Note: the PDK is modified. The flow below ran on IHP SG13G2 with a modified .lib file, in which the cells' delays, pin capacitances and power were randomly rescaled. The results are therefore not those of the original IHP SG13G2. The other PDK files (.lef, .gds, wire RC) are unchanged.

### config.mk
export PLATFORM = ihp-sg13g2
export DESIGN_NAME = regfile_arbiter
export DESIGN_NICKNAME = d
export VERILOG_FILES = /design/src/rtl/regfile_arbiter.sv
export SDC_FILE = /design/constraint.sdc
export NUM_CORES = 1
export LEC_CHECK = 0
export BUFFER_PORTS_ARGS = -buffer_cell sg13g2_buf_2
export CORE_MARGIN = 24
export CORE_UTILIZATION = 51
export DETAILED_ROUTE_END_ITERATION = 8
export LIB_FILES = /design/modified/sg13g2_stdcell_typ_1p20V_25C.lib
export PLACE_DENSITY = 0.82
export SKIP_LAST_GASP = 1
export SLEW_MARGIN = 20
export SYNTH_ARGS = -nofsm -noshare
export SYNTH_HDL_FRONTEND = slang
export SYNTH_SLANG_ARGS = --single-unit
### constraint.sdc
create_clock -name clk -period 1.1 [get_ports clk]
set_clock_uncertainty 0.15 [all_clocks]
set_input_delay 0.055 -clock clk [delete_from_list [all_inputs] [get_ports clk]]
set_output_delay 0.055 -clock clk [all_outputs]
set_load 0.03 [all_outputs]
### src/rtl/regfile_arbiter.sv
// Two-requester round-robin arbiter that serialises write/read transactions
// onto a single register file and returns captured read data per requester.
module regfile_arbiter #(
  parameter int unsigned DW = 32,
  parameter int unsigned SW = 8
) (
  input  logic          clk,
  input  logic          rst,
  input  logic          req0,
  input  logic          req1,
  input  logic          we0,
  input  logic          we1,
  input  logic [SW-1:0] wsel0,
  input  logic [SW-1:0] wsel1,
  input  logic [SW-1:0] rselA0,
  input  logic [SW-1:0] rselA1,
  input  logic [SW-1:0] rselB0,
  input  logic [SW-1:0] rselB1,
  input  logic [DW-1:0] wdata0,
  input  logic [DW-1:0] wdata1,
  output logic          done0,
  output logic          done1,
  output logic [DW-1:0] rdataA0,
  output logic [DW-1:0] rdataB0,
  output logic [DW-1:0] rdataA1,
  output logic [DW-1:0] rdataB1,
  output logic          busy,
  output logic          rf_EN,
  output logic          rf_write,
  output logic          rf_read,
  output logic [SW-1:0] rf_selectW1,
  output logic [SW-1:0] rf_selectR1,
  output logic [SW-1:0] rf_selectR2,
  output logic [DW-1:0] rf_addr,
  input  logic [DW-1:0] rf_outA,
  input  logic [DW-1:0] rf_outB
);

  typedef enum logic [2:0] {IDLE, WR, RD, CAP, DONE} state_t;

  state_t        state, state_d;
  logic          ptr, ptr_d, owner, owner_d, grant_c;
  logic [SW-1:0] wsel_q, wsel_d, rsela_q, rsela_d, rselb_q, rselb_d;
  logic [DW-1:0] wdata_q, wdata_d;

  logic          done0_d, done1_d, busy_d, en_d, write_d, read_d;
  logic [SW-1:0] selw_d, selr1_d, selr2_d;
  logic [DW-1:0] addr_d;

  // Next state plus the registered outputs that the next state will present.
  always_comb begin
    state_d = state;
    ptr_d   = ptr;
    owner_d = owner;
    wsel_d  = wsel_q;
    rsela_d = rsela_q;
    rselb_d = rselb_q;
    wdata_d = wdata_q;
    done0_d = 1'b0;
    done1_d = 1'b0;
    en_d    = 1'b0;
    write_d = 1'b0;
    read_d  = 1'b0;
    selw_d  = '0;
    selr1_d = '0;
    selr2_d = '0;
    addr_d  = '0;
    grant_c = (req0 && req1) ? ptr : req1;

    case (state)
      IDLE: begin
        if (req0 || req1) begin
          owner_d = grant_c;
          ptr_d   = ~grant_c;
          if (grant_c) begin
            wsel_d  = wsel1;
            rsela_d = rselA1;
            rselb_d = rselB1;
            wdata_d = wdata1;
            state_d = we1 ? WR : RD;
          end else begin
            wsel_d  = wsel0;
            rsela_d = rselA0;
            rselb_d = rselB0;
            wdata_d = wdata0;
            state_d = we0 ? WR : RD;
          end
        end
      end
      WR:      state_d = DONE;
      RD:      state_d = CAP;
      CAP:     state_d = DONE;
      DONE:    state_d = IDLE;
      default: state_d = IDLE;
    endcase

    busy_d = (state_d != IDLE);
    case (state_d)
      WR: begin
        en_d    = 1'b1;
        write_d = (wsel_d != '0);  // register 0 is read-only
        selw_d  = wsel_d;
        addr_d  = wdata_d;
      end
      RD: begin
        en_d    = 1'b1;
        read_d  = 1'b1;
        selr1_d = rsela_d;
        selr2_d = rselb_d;
      end
      CAP: begin
        en_d    = 1'b1;
        selr1_d = rsela_d;
        selr2_d = rselb_d;
      end
      DONE: begin
        done0_d = ~owner_d;
        done1_d = owner_d;
      end
      default: ;
    endcase
  end

  always_ff @(posedge clk or negedge rst) begin
    if (!rst) begin
      state       <= IDLE;
      ptr         <= 1'b0;
      owner       <= 1'b0;
      wsel_q      <= '0;
      rsela_q     <= '0;
      rselb_q     <= '0;
      wdata_q     <= '0;
      done0       <= 1'b0;
      done1       <= 1'b0;
      busy        <= 1'b0;
      rf_EN       <= 1'b0;
      rf_write    <= 1'b0;
      rf_read     <= 1'b0;
      rf_selectW1 <= '0;
      rf_selectR1 <= '0;
      rf_selectR2 <= '0;
      rf_addr     <= '0;
    end else begin
      state       <= state_d;
      ptr         <= ptr_d;
      owner       <= owner_d;
      wsel_q      <= wsel_d;
      rsela_q     <= rsela_d;
      rselb_q     <= rselb_d;
      wdata_q     <= wdata_d;
      done0       <= done0_d;
      done1       <= done1_d;
      busy        <= busy_d;
      rf_EN       <= en_d;
      rf_write    <= write_d;
      rf_read     <= read_d;
      rf_selectW1 <= selw_d;
      rf_selectR1 <= selr1_d;
      rf_selectR2 <= selr2_d;
      rf_addr     <= addr_d;
    end
  end

  // Read data captured at the end of CAP, only into the owner's registers.
  always_ff @(posedge clk or negedge rst) begin
    if (!rst) begin
      rdataA0 <= '0;
      rdataB0 <= '0;
      rdataA1 <= '0;
      rdataB1 <= '0;
    end else if (state == CAP) begin
      if (owner) begin
        rdataA1 <= rf_outA;
        rdataB1 <= rf_outB;
      end else begin
        rdataA0 <= rf_outA;
        rdataB0 <= rf_outB;
      end
    end
  end

endmodule

### ihp-sg13g2_excerpts/config.mk
# From ihp-sg13g2/config.mk (excerpt)
# A value set with ?= is a default, which the design's own settings replace.
export DONT_USE_CELLS += \
sg13g2_lgcp_1 \
sg13g2_sighold \
sg13g2_slgcp_1 \
sg13g2_dfrbp_2
export IO_PLACER_V ?= Metal2
export IO_PLACER_H ?= Metal3
export MIN_ROUTING_LAYER    ?= Metal2
export MAX_ROUTING_LAYER    ?= Metal5
### ihp-sg13g2_excerpts/tech.lef
# From ihp-sg13g2/lef/sg13g2_tech.lef (excerpt)
LAYER Metal2
  TYPE ROUTING ;
  DIRECTION VERTICAL ;
  PITCH 0.48 ;
  WIDTH 0.20 ;
END Metal2
LAYER Metal3
  TYPE ROUTING ;
  DIRECTION HORIZONTAL ;
  PITCH 0.42 ;
  WIDTH 0.20 ;
END Metal3
LAYER Metal4
  TYPE ROUTING ;
  DIRECTION VERTICAL ;
  PITCH 0.48 ;
  WIDTH 0.20 ;
END Metal4
LAYER Metal5
  TYPE ROUTING ;
  DIRECTION HORIZONTAL ;
  PITCH 0.42 ;
  WIDTH 0.20 ;
END Metal5
# From ihp-sg13g2/lef/sg13g2_stdcell.lef (excerpt)
SITE CoreSite
  CLASS CORE ;
  SIZE 0.48 BY 3.78 ;
END CoreSite
### ihp-sg13g2_excerpts/setRC.tcl
# From ihp-sg13g2/setRC.tcl (excerpt)
# Resistance in kohm and capacitance in pF, per um of wire. Final timing uses extracted values instead.
set_layer_rc -layer Metal2 -resistance 2.53519E-03 -capacitance 1.69121E-04
set_layer_rc -layer Metal3 -resistance 1.54329E-03 -capacitance 1.82832E-04
set_layer_rc -layer Metal4 -resistance 6.31424E-04 -capacitance 1.66454E-04
set_layer_rc -layer Metal5 -resistance 6.84051E-04 -capacitance 8.57431E-05
set_wire_rc -signal -resistance 2.07259E-03 -capacitance 1.73072E-04
set_wire_rc -clock -resistance 2.48603E-03 -capacitance 1.44812E-04
### ihp-sg13g2_excerpts/modified/cells.lib
/* Modified .lib (not the original IHP SG13G2 values) */
/* Excerpt of the modified library that the flow read. It holds, for a selection of cell families,
   the type with the most total area after synthesis (run 1). It also covers part of the worst setup
   path after synthesis (run 1). Some of that path's arcs have their delay table, with only the
   index points near the path's slews and loads. Of an arc's conditions, only those that set its
   delay on the path are kept. The other tables are samples, cut to their first index points.
   Everything else is left out. */
/* /design/modified/sg13g2_stdcell_typ_1p20V_25C.lib (modified) */
library (sg13g2_stdcell_typ_1p20V_25C) {
  delay_model : table_lookup;
  capacitive_load_unit (1,pf);
  leakage_power_unit : "1pW";
  time_unit : "1ns";
  voltage_unit : "1V";
  input_threshold_pct_fall : 50;
  input_threshold_pct_rise : 50;
  nom_voltage : 1.2;
  output_threshold_pct_fall : 50;
  output_threshold_pct_rise : 50;
  slew_lower_threshold_pct_fall : 20;
  slew_lower_threshold_pct_rise : 20;
  slew_upper_threshold_pct_fall : 80;
  slew_upper_threshold_pct_rise : 80;
  power_lut_template (POWER_7x7ds1) {
    variable_1 : input_transition_time;
    variable_2 : total_output_net_capacitance;
  }
  lu_table_template (TIMING_DELAY_7x7ds1) {
    variable_1 : input_net_transition;
    variable_2 : total_output_net_capacitance;
  }
  power_lut_template (passive_POWER_7x1ds1) {
    variable_1 : input_transition_time;
  }
  cell (sg13g2_a21oi_1) {
    area : 9.072;
    cell_leakage_power : 151.11;
    pin (Y) {
      direction : "output";
      function : "!((A1*A2)+B1)";
      timing () {
        related_pin : "A1";
        timing_sense : negative_unate;
        timing_type : combinational;
        cell_rise (TIMING_DELAY_7x7ds1) {
          index_1 ("0.0186, 0.0966");
          index_2 ("0.001, 0.0234, 0.039");
          values ( \
            "0.0342444, 0.130453, 0.196177", \
            "0.0530329, 0.154148, 0.220182" \
          );
        }
      }
    }
    pin (A1) {
      direction : "input";
      capacitance : 0.00289336;
    }
    pin (A2) {
      direction : "input";
      capacitance : 0.00292751;
    }
    pin (B1) {
      direction : "input";
      capacitance : 0.00276316;
    }
  }
  cell (sg13g2_and2_1) {
    area : 9.072;
    cell_leakage_power : 183.021;
    pin (X) {
      direction : "output";
      function : "(A*B)";
      internal_power () {
        related_pin : "B";
        rise_power (POWER_7x7ds1) {
          index_1 ("0.0186, 0.0966");
          index_2 ("0.001, 0.0234, 0.039");
          values ( \
            "0.01184, 0.0124498, 0.0124533", \
            "0.0114664, 0.0120123, 0.0121583" \
          );
        }
      }
    }
    pin (A) {
      direction : "input";
      capacitance : 0.00244086;
    }
    pin (B) {
      direction : "input";
      capacitance : 0.00243468;
    }
  }
  cell (sg13g2_and3_1) {
    area : 12.7008;
    pin (X) {
      direction : "output";
      function : "(A*B*C)";
      timing () {
        related_pin : "C";
        timing_sense : positive_unate;
        timing_type : combinational;
        cell_rise (TIMING_DELAY_7x7ds1) {
          index_1 ("0.0186, 0.0966, 0.174");
          index_2 ("0.001, 0.0234");
          values ( \
            "0.0895804, 0.155142", \
            "0.11484, 0.18097", \
            "0.132918, 0.200316" \
          );
        }
      }
    }
    pin (A) {
      direction : "input";
      capacitance : 0.00243429;
    }
    pin (B) {
      direction : "input";
      capacitance : 0.00241383;
    }
    pin (C) {
      direction : "input";
      capacitance : 0.00242158;
    }
  }
  cell (sg13g2_buf_2) {
    area : 9.072;
    pin (X) {
      direction : "output";
      function : "A";
      timing () {
        related_pin : "A";
        timing_sense : positive_unate;
        timing_type : combinational;
        cell_rise (TIMING_DELAY_7x7ds1) {
          index_1 ("0.0186, 0.0966");
          index_2 ("0.001, 0.0468");
          values ( \
            "0.0510222, 0.114844", \
            "0.0850926, 0.149898" \
          );
        }
      }
    }
    pin (A) {
      direction : "input";
      capacitance : 0.00301215;
    }
  }
  cell (sg13g2_buf_4) {
    area : 14.5152;
    pin (X) {
      direction : "output";
      function : "A";
      timing () {
        related_pin : "A";
        timing_sense : positive_unate;
        timing_type : combinational;
        cell_rise (TIMING_DELAY_7x7ds1) {
          index_1 ("0.0186, 0.0966, 0.174");
          index_2 ("0.001, 0.0936");
          values ( \
            "0.0644851, 0.13329", \
            "0.102431, 0.172312", \
            "0.129283, 0.201414" \
          );
        }
      }
    }
    pin (A) {
      direction : "input";
      capacitance : 0.00425747;
    }
  }
  cell (sg13g2_buf_8) {
    area : 23.5872;
    cell_leakage_power : 748.105;
    pin (X) {
      direction : "output";
      function : "A";
    }
    pin (A) {
      direction : "input";
      capacitance : 0.00985065;
    }
  }
  cell (sg13g2_dfrbpq_1) {
    area : 48.9888;
    cell_leakage_power : 546.252;
    pin (Q) {
      direction : "output";
      function : "IQ";
      timing () {
        related_pin : "CLK";
        timing_sense : non_unate;
        timing_type : rising_edge;
        cell_rise (TIMING_DELAY_7x7ds1) {
          index_1 ("0.0186, 0.0966");
          index_2 ("0.001, 0.0234, 0.039");
          values ( \
            "0.0844085, 0.11964, 0.143031", \
            "0.104697, 0.140239, 0.163692" \
          );
        }
      }
    }
    pin (CLK) {
      direction : "input";
      capacitance : 0.00285277;
      internal_power () {
        rise_power (passive_POWER_7x1ds1) {
          index_1 ("0.0186, 0.0966");
          values ( \
            "0.0113782, 0.0109803" \
          );
        }
      }
    }
    pin (D) {
      direction : "input";
      capacitance : 0.00146221;
    }
    pin (RESET_B) {
      direction : "input";
      capacitance : 0.00523926;
    }
    ff (IQ,IQN) {
      clear : "RESET_B'";
      clocked_on : "CLK";
      next_state : "D";
    }
  }
  cell (sg13g2_inv_1) {
    area : 5.4432;
    cell_leakage_power : 56.0728;
    pin (Y) {
      direction : "output";
      function : "!(A)";
      timing () {
        related_pin : "A";
        timing_sense : negative_unate;
        timing_type : combinational;
        cell_rise (TIMING_DELAY_7x7ds1) {
          index_1 ("0.0186, 0.0966");
          index_2 ("0.001, 0.0234, 0.039");
          values ( \
            "0.013984, 0.0577299, 0.0871332", \
            "0.0270867, 0.0866177, 0.117193" \
          );
        }
      }
    }
    pin (A) {
      direction : "input";
      capacitance : 0.00252336;
    }
  }
  cell (sg13g2_mux2_1) {
    area : 18.144;
    cell_leakage_power : 197.071;
    pin (X) {
      direction : "output";
      function : "(!S*A0)+(S*A1)";
      timing () {
        related_pin : "S";
        timing_sense : negative_unate;
        timing_type : combinational;
        when : "(A0 * !A1)";
        cell_fall (TIMING_DELAY_7x7ds1) {
          index_1 ("0.0186, 0.0966");
          index_2 ("0.001, 0.0234");
          values ( \
            "0.113658, 0.167841", \
            "0.141033, 0.195158" \
          );
        }
      }
      internal_power () {
        related_pin : "S";
        rise_power (POWER_7x7ds1) {
          index_1 ("0.0186, 0.0966, 0.174");
          index_2 ("0.001, 0.0234, 0.039");
          values ( \
            "0.00953061, 0.00993024, 0.00995911", \
            "0.0094347, 0.00981407, 0.00987539", \
            "0.00940194, 0.00970697, 0.00977165" \
          );
        }
      }
    }
    pin (A0) {
      direction : "input";
      capacitance : 0.00247469;
    }
    pin (A1) {
      direction : "input";
      capacitance : 0.0025673;
    }
    pin (S) {
      direction : "input";
      capacitance : 0.00449478;
    }
  }
  cell (sg13g2_nand2_1) {
    area : 7.2576;
    cell_leakage_power : 123.493;
    pin (Y) {
      direction : "output";
      function : "!(A*B)";
      timing () {
        related_pin : "A";
        timing_sense : negative_unate;
        timing_type : combinational;
        cell_rise (TIMING_DELAY_7x7ds1) {
          index_1 ("0.0186, 0.0966");
          index_2 ("0.001, 0.0234");
          values ( \
            "0.016357, 0.0625394", \
            "0.031468, 0.0932494" \
          );
        }
      }
    }
    pin (A) {
      direction : "input";
      capacitance : 0.0032611;
    }
    pin (B) {
      direction : "input";
      capacitance : 0.00336528;
    }
  }
  cell (sg13g2_nor2b_1) {
    area : 9.072;
    pin (Y) {
      direction : "output";
      function : "!(A+!B_N)";
      timing () {
        related_pin : "B_N";
        timing_sense : positive_unate;
        timing_type : combinational;
        cell_rise (TIMING_DELAY_7x7ds1) {
          index_1 ("0.0186, 0.0966, 0.174");
          index_2 ("0.001, 0.0234");
          values ( \
            "0.0553558, 0.156463", \
            "0.0811803, 0.182478", \
            "0.0977815, 0.199219" \
          );
        }
      }
    }
    pin (A) {
      direction : "input";
      capacitance : 0.00304042;
    }
    pin (B_N) {
      direction : "input";
      capacitance : 0.00235657;
    }
  }
  cell (sg13g2_nor4_1) {
    area : 10.8864;
    cell_leakage_power : 112.731;
    pin (Y) {
      direction : "output";
      function : "!(A+B+C+D)";
    }
    pin (A) {
      direction : "input";
      capacitance : 0.00310622;
    }
    pin (B) {
      direction : "input";
      capacitance : 0.00312312;
    }
    pin (C) {
      direction : "input";
      capacitance : 0.00309122;
    }
    pin (D) {
      direction : "input";
      capacitance : 0.00294589;
    }
  }
  cell (sg13g2_o21ai_1) {
    area : 9.072;
    cell_leakage_power : 184.894;
    pin (Y) {
      direction : "output";
      function : "!((A1+A2)*B1)";
      timing () {
        related_pin : "A1";
        timing_sense : negative_unate;
        timing_type : combinational;
        cell_rise (TIMING_DELAY_7x7ds1) {
          index_1 ("0.0186, 0.0966, 0.174");
          index_2 ("0.001, 0.0234");
          values ( \
            "0.0634994, 0.212446", \
            "0.0905809, 0.24323", \
            "0.10819, 0.269577" \
          );
        }
      }
    }
    pin (A1) {
      direction : "input";
      capacitance : 0.00323669;
    }
    pin (A2) {
      direction : "input";
      capacitance : 0.00320698;
    }
    pin (B1) {
      direction : "input";
      capacitance : 0.00308124;
    }
  }
  cell (sg13g2_or3_1) {
    area : 12.7008;
    cell_leakage_power : 119.485;
    pin (X) {
      direction : "output";
      function : "(A+B+C)";
      timing () {
        related_pin : "A";
        timing_sense : positive_unate;
        timing_type : combinational;
        cell_rise (TIMING_DELAY_7x7ds1) {
          index_1 ("0.0186, 0.0966");
          index_2 ("0.001, 0.0234");
          values ( \
            "0.0445439, 0.0912159", \
            "0.072755, 0.119699" \
          );
        }
      }
    }
    pin (A) {
      direction : "input";
      capacitance : 0.0022051;
    }
    pin (B) {
      direction : "input";
      capacitance : 0.00214849;
    }
    pin (C) {
      direction : "input";
      capacitance : 0.00204262;
    }
  }
}
(results with the modified .lib)
== Word level (Yosys, flattened, before mapping) ==
Index checks and enable logic that the tools add are counted.

* Output and inout bits: 190
* Bits in registers: 251
* Word-level logic and storage cells: 71

* Reductions and logical operators: 11
* Muxes and demuxes: 29
* Bitwise gates (word level): 3
* Eq/ne operators: 7

{| class="wikitable"
|+ Operator list
! kind !! number
|-
| $mux W32 || 4
|-
| $mux W8 || 12
|-
| $eq A3 B2 Y1 const B || 4
|-
| $pmux W3 S3 || 1
|-
| $mux W1 || 8
|-
| $reduce_bool A8 Y1 || 1
|-
| $eq A3 B1 Y1 const B || 2
|-
| $mux W2 || 3
|-
| $reduce_and A2 Y1 || 3
|-
| $reduce_or A2 Y1 || 2
|-
| $eq A3 B3 Y1 const B || 1
|-
| $logic_not A3 Y1 || 1
|-
| $mux W3 || 1
|-
| $not A1 Y1 || 3
|-
| $reduce_bool A3 Y1 || 1
|-
| $reduce_or A3 Y1 || 1
|-
| $logic_and A1 B1 Y1 || 1
|-
| $logic_or A1 B1 Y1 || 1
|}

== Longest topological paths before layout ==
Gate-level depths: netlist (run 1).

* Depth after elaboration: 8
* Depth in mapped cells: 8
* Mapped depth without buffers: 5

== Worst setup path before layout (run 1) ==
No wires, ideal clock.

* Kind: reg-to-reg
* Start point: register state[0]
* End point: register rdataA1[0]
* Data required time: 0.885 ns
* Buffers on the path: 2
* Cell stages (with the launch flop): 6
* Path slack: 0.158 ns
* Data arrival time: 0.727 ns
* Period minus slack after synthesis: 0.942 ns
* Cell sequence: dfrbpq_1 nor2b_1 and3_1 buf_4 buf_2 mux2_1

* Word-level cells in the longest chain between the ends: 2

{| class="wikitable"
|+ RTL lines
! element !! line !! RTL
|-
| from (decl) || 41 || <nowiki>state_t state, state_d;</nowiki>
|-
| from (signal assigned) || 144 || <nowiki>state <= state_d;</nowiki>
|-
| $eq A3 B2 Y1 || 171 || <nowiki>end else if (state == CAP) begin</nowiki>
|-
| $reduce_and A2 Y1 (no line) || - ||
|-
| to (signal assigned) || 173 || <nowiki>rdataA1 <= rf_outA;</nowiki>
|-
| to (decl) || 25 || <nowiki>output logic [DW-1:0] rdataA1,</nowiki>
|}

No other way between the ends.
A chain may end at the register's enable or synchronous reset.

== Worst setup path after layout (run 1) ==
* Start point: input wsel1[5]
* End point: register rf_write

* Word-level cells in the longest chain between the ends: 5

{| class="wikitable"
|+ RTL lines
! element !! line !! RTL
|-
| from (decl) || 14 || <nowiki>input logic [SW-1:0] wsel1,</nowiki>
|-
| $mux W8 || 75 || <nowiki>if (grant_c) begin</nowiki>
|-
| $mux W8 || 72 || <nowiki>if (req0 || req1) begin</nowiki>
|-
| $mux W8 || 70 || <nowiki>case (state)</nowiki>
|-
| $reduce_bool A8 Y1 || 101 || <nowiki>write_d = (wsel_d != '0);</nowiki>
|-
| $mux W1 || 98 || <nowiki>case (state_d)</nowiki>
|-
| net write_d || 46 || <nowiki>logic done0_d, done1_d, busy_d, en_d, write_d, read_d;</nowiki>
|-
| to (signal assigned) || 155 || <nowiki>rf_write <= write_d;</nowiki>
|-
| to (decl) || 29 || <nowiki>output logic rf_write,</nowiki>
|}

The timed path passes the listed nets, and every way through them passes these cells.

== The excerpt's cells in the synthesized netlist (run 1) ==
{| class="wikitable"
|+ Instances and area
! cell type !! number !! area (um^2)
|-
| dfrbpq_1 || 251 || 12296.2
|-
| mux2_1 || 232 || 4209.4
|-
| and2_1 || 60 || 544.3
|-
| buf_8 || 7 || 165.1
|-
| buf_2 || 18 || 163.3
|-
| buf_4 || 11 || 159.7
|-
| nor4_1 || 7 || 76.2
|-
| o21ai_1 || 7 || 63.5
|-
| a21oi_1 || 6 || 54.4
|-
| nand2_1 || 5 || 36.3
|-
| nor2b_1 || 3 || 27.2
|-
| or3_1 || 2 || 25.4
|-
| inv_1 || 4 || 21.8
|-
| and3_1 || 1 || 12.7
|-
| other types (13) || 25 || 255.8
|-
| total || 639 || 18111.3
|}

== Slew, load and delay along the worst setup path after synthesis (run 1) ==
No wires, ideal clock.

* Kind: reg-to-reg
* Launch clock arrival: 0.0000 ns

{| class="wikitable"
|+ Arc by arc
! cell type !! arc !! edge in and out !! input transition (ns) !! fanout !! load capacitance (pF) !! cell delay (ns)
|-
| dfrbpq_1 || CLK->Q || rise->rise || 0.0000 || 6 || 0.0198 || 0.1091
|-
| nor2b_1 || B_N->Y || rise->rise || 0.0482 || 6 || 0.0144 || 0.1258
|-
| and3_1 || C->X || rise->rise || 0.1059 || 1 || 0.0044 || 0.1272
|-
| buf_4 || A->X || rise->rise || 0.0334 || 10 || 0.0365 || 0.0981
|-
| buf_2 || A->X || rise->rise || 0.0485 || 10 || 0.0454 || 0.1263
|-
| mux2_1 || S->X || rise->fall || 0.0924 || 1 || 0.0015 || 0.1407
|}

* Data arrival time: 0.7272 ns
* Data required time: 0.8853 ns
* Path slack: 0.1581 ns

(results with the modified .lib)
==> results of run 1 <==
synthesized netlist by cell type:
| library cell | n |
|---|---|
| or4_1 | 1 |
| and2_1 | 60 |
| mux2_1 | 232 |
| nor3_1 | 1 |
| nor2b_2 | 1 |
| nand3_1 | 3 |
| a21o_1 | 3 |
| a221oi_1 | 2 |
| inv_2 | 1 |
| a22oi_1 | 1 |
| buf_8 | 7 |
| inv_1 | 4 |
| o21ai_1 | 7 |
| a21oi_1 | 6 |
| nor2b_1 | 3 |
| nor4_1 | 7 |
| nand2_1 | 5 |
| buf_4 | 11 |
| nand4_1 | 1 |
| or2_1 | 2 |
| dfrbpq_1 | 251 |
| or3_1 | 2 |
| nor3_2 | 1 |
| nand2b_1 | 2 |
| nor2_1 | 6 |
| and3_1 | 1 |
| buf_2 | 18 |
flip-flops by register name, summed over array words and instances, names as in the netlist, 3 cells and up:
signal and cells:
wsel_q 8, rselb_q 8, rdataB0 32, wdata_q 32
rdataB1 32, state 3, rf_selectR2 8, rsela_q 8
rf_addr 32, rdataA1 32, rdataA0 32, rf_selectR1 8
rf_selectW1 8
layer usage:
metal | global-route usage | vias to the layer above
Metal5 | 0 | -
Metal4 | 0.00817 | 6
Metal3 | 0.195 | 302
Metal2 | 0.319 | 4176
Metal1 | - | 3817
per-stage QoR:
step / cells / power [uW] / instance area, um2 / hold slack (ns) / setup WS (ns)
floorplan: 639 / 26500 / 18100 / -0.0426 / 0.158
global placement: 1087 / 30700 / 22400 / 0.0227 / 0.0264
detailed placement: 1087 / 31000 / 22400 / 0.0344 / 0.00250
CTS: 1317 / 39300 / 27200 / -0.0981 / 0.0197
global route: 1322 / 41200 / 27300 / 0.00617 / 0.00643
finish: 1322 / 40100 / 27300 / 0.0139 / 0.0190
cells in the final DEF, fill, tap and decap left out, drive strengths merged, types with 3 or more instances in the layout:
cell type and n:
dfrbpq 251, nor2 6, mux2 232, o21ai 7, nand3 3, and2 60, a21oi 6, inv 5
a21o 3, nor2b 4, nor4 7, dlygate4sd3 188, buf 531, nand2 5
cells by family after synthesis:
kind of cell           count (synthesis)  share of synthesized area
AO/OA/AOI/OAI                         19                     0.0108
flip-flops                           251                      0.679
AND/OR/NAND/NOR                       96                     0.0493
multiplexers                         232                      0.232
buffers and inverters                 41                     0.0286
where the power goes:
| part | internal, uW | switching [uW] |
|---|---|---|
| logic | 5910 | 6410 |
| registers | 18500 | 1440 |
| clock network | 5060 | 2860 |
| total | 29400 | 10700 |
timing repair:
item | CTS | global route
hold endpoints to repair | 248 | 1
hold buffers | 188 | 1
setup endpoints to repair | 0 | 39
setup buffers | 0 | 5
resized for setup | 0 | 7
path summary, 6_finish.rpt:
kind / to / slack, ns / from
max reg2reg: rf_write$_DFF_PN0_ / 0.04 / ptr$_DFFE_PN0P_
min: wsel_q[4]$_DFF_PN0_ / 0.01 / req1
min in group asynchronous: rselb_q[2]$_DFF_PN0_ / 0.21 / rst
max: rf_write$_DFF_PN0_ / 0.02 / wsel1[5]
max in group asynchronous: rdataA0[11]$_DFFE_PN0P_ / 0.11 / rst
min reg2reg: wsel_q[0]$_DFF_PN0_ / 0.04 / wsel_q[0]$_DFF_PN0_
cell type report:
class	instances	area, um2
Timing Repair Buffer	677	7900
Fill cell	1035	7600
Multi-Input combinational cell	347	5320
Clock buffer	42	1710
Inverter	5	29.0
Sequential cell	251	12300
worst max-delay path, cell delays in order:
cell and delay (ns):
dlygate4sd3_1 0.35, buf_2 0.09, nor4_2 0.09, dlygate4sd3_1 0.35, nor3_1 0.03, nor4_1 0.08, a21oi_1 0.07
==> flow_summary.json, run 1 <==
{
  "status": "finished, final reports clean",
  "syn2layout_area_growth_pct": 50.5,
  "routedWlPerCell_um": 41.8,
  "synth_area_leader_cell": "dfrbpq_1",
  "start_util": 0.520,
  "dp_hpwl_um": 34800,
  "rsz0062_at_grt": "no",
  "vias": 8301,
  "drtPass1Iterations": 4,
  "synth.avg_cell_area_um2": 28.3,
  "core_area_um2": 34900,
  "max_clock_freq_ghz": 0.925,
  "drv_fanout": 0,
  "slew_viol_final": 0,
  "wl_metal3_um": 24400,
  "die_w_um": 236,
  "top_layer": "Metal5",
  "cts.clk_slew.worst_paths_ns": 0.02,
  "yosysWarnings": 1,
  "cp.arrival_ns": 1.13,
  "grt-ovfl-total": 0,
  "antenna_found_initial": 0,
  "hold_violations": 0,
  "port_buffers": 371,
  "synth_top_area_share": 0.679,
  "netlist_area_um2": 18100,
  "place.gp.congestion": 0.612,
  "setup_viol": 0,
  "tns_ns": 0,
  "worst-r2r-cell-count": 7,
  "layout_min_cycle_time_ns": 1.08,
  "grtUsageTotal": 0.127,
  "cts_tree": "built",
  "antenna_left": 0,
  "fin_crit_sh": 0.983,
  "grt_max_degree": 9,
  "rows": 49,
  "worstSetupEndpointType": "register",
  "avgViaCountPerCell": 6.28,
  "grt_pass1_vias": 8487,
  "min_path_cells": 4,
  "ir_drop_v": 0.0223,
  "num_antenna_cells": 0,
  "post-route-util": 0.782,
  "path_class": "input port to register",
  "cts_root_buf": "buf_8",
  "cts_buffer_depth": 3,
  "route.detailed.drc": 0,
  "drv_cap": 0,
  "io-pin-count": 372,
  "max_slew_margin": 0.901,
  "wl_metal4_um": 2380,
  "yosysSeqAreaShare": 0.679,
  "grt_pass1_wl_um": 77400,
  "power.density_nw_per_um2": 1470,
  "drive_gt1_frac": 0.368,
  "dieHeight_um": 236,
  "synthTopCellsByArea": "dfrbpq_1 68%, mux2_1 23%, and2_1 3.0%, buf_8 0.91%, buf_2 0.90%",
  "wl_metal2_um": 28500,
  "critPathLaunchType": "input port",
  "synth_cell_types": 27,
  "nets": 1505,
  "synth_fp_nets": 821,
  "cts.sinks": 251,
  "worstSkewPairLatency_ns": 0.27,
  "required_ns": 1.15,
  "tightest_slew_ns": 0.249,
  "min_path_type": "input port to register",
  "cts_max_level": 3,
  "crit_path_max_fanout": 2,
  "die-area_um2": 55900,
  "synth-seq-cells": 251,
  "taps": 0,
  "p_leak_uw": 0.876,
  "synth_cells": 639,
  "totalWireLength_um": 55300,
  "drt-initial-drc-count": 624,
  "cts_made_buffers": 41
}
Power figures use the tool's default switching activity.
==> run 2: changes to the inputs <==
--- a/config.mk
+++ b/config.mk
@@ -7,10 +7,10 @@
 export LEC_CHECK = 0
 export BUFFER_PORTS_ARGS = -buffer_cell sg13g2_buf_2
 export CORE_MARGIN = 24
-export CORE_UTILIZATION = 51
+export CORE_UTILIZATION = 46
 export DETAILED_ROUTE_END_ITERATION = 8
 export LIB_FILES = /design/modified/sg13g2_stdcell_typ_1p20V_25C.lib
-export PLACE_DENSITY = 0.82
+export PLACE_DENSITY = 0.78
 export SKIP_LAST_GASP = 1
 export SLEW_MARGIN = 20
 export SYNTH_ARGS = -nofsm -noshare
==> constraint.sdc (replaced) <==
create_clock -name clk -period 0.9 [get_ports clk]
set_clock_uncertainty 0.15 [all_clocks]
set_input_delay 0.045 -clock clk [delete_from_list [all_inputs] [get_ports clk]]
set_output_delay 0.045 -clock clk [all_outputs]
set_load 0.03 [all_outputs]
(results with the modified .lib)
==> flow_summary.json, run 2 (synthesis gave the netlist of run 1 again) <==
{
  "drt-initial-drc-count": 556,
  "cts_root_buf": "buf_8",
  "grt_pass1_wl_um": 79300,
  "numPlacedInstances": 1104,
  "cts_max_level": 3,
  "wl_metal4_um": 1880,
  "drv_cap": 0,
  "antenna_found_initial": 0,
  "design_area_um2": 28700,
  "worst_slack_ns": -0.179,
  "whs_ns": -0.0145,
  "violations": "hold timing, setup timing",
  "cts_made_buffers": 41,
  "swShare": 0.264,
  "core_area_um2": 38200,
  "switching_power_uw": 13400,
  "slew_viol_final": 0,
  "drv_fanout": 0,
  "wl_metal2_um": 29300,
  "path_class": "register to register",
  "p_int_uw": 37400,
  "grt_max_degree": 9,
  "worstSkewPairLatency_ns": 0.28,
  "min_path_type": "input port to register",
  "cp.arrival_ns": 1.14,
  "die-area_um2": 60700,
  "status": "complete, but fails checks",
  "num_antenna_cells": 0,
  "cts_tree": "built",
  "cts_buffer_depth": 3,
  "max_slew_margin": 0.920,
  "ctsHoldBuffers": 181,
  "final_cells": 1355,
  "critPathLaunchType": "register",
  "grt_pass1_vias": 8767,
  "grtUsageTotal": 0.118,
  "ir_drop_v": 0.0315,
  "worstSetupEndpointType": "register",
  "dp_hpwl_um": 35100,
  "die_w_um": 246,
  "route.detailed.drc": 0,
  "combPwrFrac": 0.332,
  "rsz0062_at_grt": "yes",
  "p_leak_uw": 1.05,
  "grt-ovfl-total": 0,
  "io-pin-count": 372,
  "seqCellArea_um2": 12300,
  "layout_min_cycle_time_ns": 1.08,
  "drtPass1Iterations": 5,
  "mostFrequentLayoutCells": "393 x buf_2, 247 x dfrbpq_1, 232 x mux2_1",
  "hold_violations": 1,
  "antenna_left": 0,
  "power.share.clock": 0.191,
  "setup_viol": 238,
  "wl_metal3_um": 25300,
  "tightest_slew_ns": 0.201,
  "cts.clk_slew.worst_paths_ns": 0.03,
  "nets": 1538,
  "crit_path_max_fanout": 6,
  "multi_input_area_um2": 5340,
  "start_util": 0.474,
  "dieHeight_um": 246,
  "place.gp.congestion": 0.635,
  "syn2layout_area_growth_pct": 58.3,
  "slowest_stage": "buf_4",
  "path_cells": "nor3_2 > o21ai_1 > buf_2 > o21ai_1 > buf_4 > buf_8 > and2_1",
  "critPathMaxStageDelay_ns": 0.14,
  "required_ns": 0.96,
  "dpl_cell_area_um2": 23000,
  "taps": 0,
  "rows": 51,
  "totalWireLength_um": 56500,
  "vias": 8199,
  "cts.sinks": 251,
  "layout_commonest_cell": "buf_2",
  "port_buffers": 371,
  "fin_crit_sh": 1.20,
  "power.density_nw_per_um2": 1770,
  "post-route-util": 0.750,
  "crit_top_cell": "o21ai_1",
  "fillers": 1234,
  "power.share.sequential": 0.477,
  "max_clock_freq_ghz": 0.927,
  "avgViaCountPerCell": 6.05,
  "routedWlPerCell_um": 41.7,
  "drive_gt1_frac": 0.396
}
run 2: worst paths after layout:
path	cells after the start	endpoint	start	slack (ns)
min in group asynchronous	2	rf_selectR2[0]$_DFF_PN0_	rst	0.19
hold reg to reg	1	rdataB1[12]$_DFFE_PN0P_	rdataB1[12]$_DFFE_PN0P_	0.04
hold / removal	6	owner$_DFF_PN0_	req1	-0.01
setup / recovery	7	rf_selectR1[6]$_DFF_PN0_	state[1]$_DFF_PN0_	-0.18
setup reg to reg	7	rf_selectR1[6]$_DFF_PN0_	state[1]$_DFF_PN0_	-0.18
max in group asynchronous	5	rf_selectR1[3]$_DFF_PN0_	rst	0.05
run 2: stage by stage:
| stage | hold slack (ns) | total power [uW] | worst slack, ns | setup TNS [ns] |
|---|---|---|---|---|
| 6_report | -0.0145 | 50800 | -0.179 | -21.38 |
| 5_1_grt | -0.00367 | 52300 | -0.237 | -34.92 |
| 4_1_cts | -0.0427 | 49200 | -0.0816 | -6.51 |
| 3_5_place_dp | 0.0269 | 38300 | -0.171 | -18.54 |
| 3_3_place_gp | 0.0218 | 38100 | -0.145 | -14.92 |
| 2_1_floorplan | -0.0526 | 32400 | -0.0157 | -0.666 |
run 2: critical path, delay by kind of cell (launching register included):
kind	cells	cell delay, ns
buffers and inverters	3	0.35
AOI/OAI and AO/OA	2	0.23
and+or+nand+nor	2	0.18
DFF	1	0.10
run 2: repair_timing:
action                                  in CTS  in global routing
endpoints found under the setup margin     229                231
endpoints found under the hold margin      256                  1
setup buffers                               14                 15
pin swaps                                   12                  8
resized for setup                           44                 37
run 2: final cells by class:
cell class	instances	area share
flip-flops and latches	251	0.429
clock buffers	42	0.0596
multi-input cells	347	0.186
repair buffers	710	0.324
inverters	5	0.00101
run 2: metal layers:
| metal | track usage | vias to the layer above | part of all wire |
|---|---|---|---|
| Metal2 | 0.290 | 4068 | 0.52 |
| Metal4 | 0.00607 | 0 | 0.033 |
| Metal1 | - | 3891 | - |
| Metal3 | 0.187 | 240 | 0.45 |
| Metal5 | 0 | - | 0 |
run 2: power by group through the flow:
stage          Combinational [uW]  Sequential [uW]  Clock [uW]
6_report                    16900            24200        9680
5_1_grt                     17600            24500       10100
4_1_cts                     15500            24000        9620
3_5_place_dp                14300            24000           0
3_3_place_gp                14100            24000           0
2_1_floorplan                5590            26900           0
==> run 3: changes to the inputs <==
--- a/config.mk
+++ b/config.mk
@@ -6,11 +6,12 @@
 export NUM_CORES = 1
 export LEC_CHECK = 0
 export BUFFER_PORTS_ARGS = -buffer_cell sg13g2_buf_2
+export CORE_ASPECT_RATIO = 0.9
 export CORE_MARGIN = 24
-export CORE_UTILIZATION = 46
+export CORE_UTILIZATION = 51
 export DETAILED_ROUTE_END_ITERATION = 8
 export LIB_FILES = /design/modified/sg13g2_stdcell_typ_1p20V_25C.lib
-export PLACE_DENSITY = 0.78
+export PLACE_DENSITY = 0.82
 export SKIP_LAST_GASP = 1
 export SLEW_MARGIN = 20
 export SYNTH_ARGS = -nofsm -noshare
==> constraint.sdc (replaced) <==
create_clock -name clk -period 1 [get_ports clk]
set_clock_uncertainty 0.15 [all_clocks]
set_input_delay 0.05 -clock clk [delete_from_list [all_inputs] [get_ports clk]]
set_output_delay 0.05 -clock clk [all_outputs]
set_load 0.03 [all_outputs]
(results with the modified .lib)
==> flow_summary.json, run 3 (synthesis gave the netlist of run 1 again) <==
{
  "min_from": "wdata_q[30]$_DFF_PN0_",
  "p_leak_uw": 0.822,
  "violations": "setup timing",
  "rows": 46,
  "power_uw": 44900,
  "cts_made_buffers": 41,
  "power.density_nw_per_um2": 1620,
  "cts_buffer_depth": 3,
  "grtUsageTotal": 0.129,
  "r2r_start": "state[1]$_DFF_PN0_",
  "worstSetupEndpointType": "register",
  "grt_pass1_wl_um": 79600,
  "hold_violations": 0,
  "start_util": 0.525,
  "worst-r2r-cell-count": 7,
  "worst_slack_ns": -0.0379,
  "cts_root_buf": "buf_8",
  "taps": 0,
  "design_area_um2": 27800,
  "grt_max_degree": 9,
  "path_class": "register to register",
  "critPathLaunchType": "register",
  "max_clock_freq_ghz": 0.963,
  "drv_cap": 0,
  "tightest_slew_ns": 0.223,
  "grt-ovfl-total": 0,
  "die-area_um2": 55900,
  "dieHeight_um": 227,
  "cts_tree": "built",
  "die_w_um": 247,
  "layout_min_cycle_time_ns": 1.04,
  "cts.clk_slew.worst_paths_ns": 0.02,
  "regToRegSetupSlack_ns": -0.04,
  "avgViaCountPerCell": 6.28,
  "mostFrequentLayoutCells": "397 x buf_2, 248 x dfrbpq_1, 232 x mux2_1",
  "cts.sinks": 251,
  "io-pin-count": 372,
  "totalWireLength_um": 57000,
  "port_buffers": 371,
  "min_path_cells": 1,
  "grt_pass1_vias": 8809,
  "r2r_end": "rf_addr[14]$_DFF_PN0_",
  "core_area_um2": 34500,
  "syn2layout_area_growth_pct": 53.4,
  "drt-initial-drc-count": 512,
  "slew_viol_final": 0,
  "worstSkewPairLatency_ns": 0.27,
  "whs_endpoint": "wdata_q[30]$_DFF_PN0_",
  "route.detailed.drc": 0,
  "cts_max_level": 3,
  "setup_viol": 42,
  "crit_path_max_fanout": 8,
  "num_antenna_cells": 0,
  "vias": 8498,
  "tns_ns": -0.529,
  "dp_hpwl_um": 35500,
  "layout_commonest_cell": "buf_2",
  "rsz0062_at_grt": "yes",
  "drtPass1Iterations": 4,
  "status": "complete, but fails checks",
  "fin_crit_sh": 1.04,
  "antenna_left": 0,
  "drv_fanout": 0,
  "max_slew_margin": 0.911,
  "min_path_type": "register to register",
  "required_ns": 1.05,
  "dp_worst_setup_slack_ns": -0.0729,
  "nets": 1536,
  "place.gp.congestion": 0.633,
  "drive_gt1_frac": 0.374,
  "antenna_found_initial": 0,
  "ir_drop_v": 0.0245,
  "cp.arrival_ns": 1.09,
  "routedWlPerCell_um": 42.1,
  "dpl_cell_area_um2": 22800
}
==> run 3: final cells by class <==
class	instances	area, um2
Sequential cell	251	12300
Inverter	5	29.0
Timing Repair Buffer	708	8420
Fill cell	1011	6690
Clock buffer	42	1710
Multi-Input combinational cell	347	5320
==> run 3: metal layers <==
| layer | global-route usage | vias to the layer above | routed length [um] |
|---|---|---|---|
| Metal1 | - | 3879 | - |
| Metal4 | 0.00248 | 2 | 1700 |
| Metal2 | 0.322 | 4349 | 30300 |
| Metal5 | 0 | - | 41 |
| Metal3 | 0.203 | 268 | 25000 |
==> run 3: report_power, final <==
group / switching, uW / internal [uW] / total (uW)
Sequential: 1510 / 20300 / 21800
Clock: 3090 / 5560 / 8660
Combinational: 7350 / 7120 / 14500
==> run 3: how the worst max path moves through the flow <==
| stage | startpoint | endpoint | slack (ns) | cells after the start |
|---|---|---|---|---|
| 2_1_floorplan | state[0]$_DFF_PN0_ | rdataA1[0]$_DFFE_PN0P_ | 0.06 | 5 |
| 3_3_place_gp | req0 | rf_addr[26]$_DFF_PN0_ | -0.02 | 8 |
| 3_5_place_dp | req1 | rf_addr[17]$_DFF_PN0_ | -0.07 | 6 |
| 4_1_cts | ptr$_DFFE_PN0P_ | rf_addr[26]$_DFF_PN0_ | -0.009 | 7 |
| 5_1_grt | state[1]$_DFF_PN0_ | rf_addr[14]$_DFF_PN0_ | -0.11 | 7 |
| 6_report | state[1]$_DFF_PN0_ | rf_addr[14]$_DFF_PN0_ | -0.04 | 7 |
==> run 3: per-stage QoR <==
step,hold WS [ns],cells,utilization
2_1_floorplan,-0.0476,639,-
3_3_place_gp,0.0265,1108,0.662
3_5_place_dp,0.0358,1108,0.662
4_1_cts,-0.142,1331,0.796
5_1_grt,0.0478,1353,0.806
6_report,0.0432,1353,0.806
==> run 3: repair_timing <==
| action | CTS | global route |
|---|---|---|
| hold endpoints to repair | 266 | 2 |
| hold buffers | 178 | 2 |
| pin swaps | 1 | 13 |
| setup buffers | 3 | 21 |
| gates resized for setup | 3 | 21 |
| setup endpoints to repair | 54 | 151 |
==> run 3: worst max-delay path, stage by stage, from the launching register on <==
cell and delay [ns]:
dfrbpq_2 0.10, nor3_2 0.10, o21ai_1 0.13, buf_4 0.14, buf_8 0.09, buf_16 0.07
mux2_1 0.12, and2_1 0.09
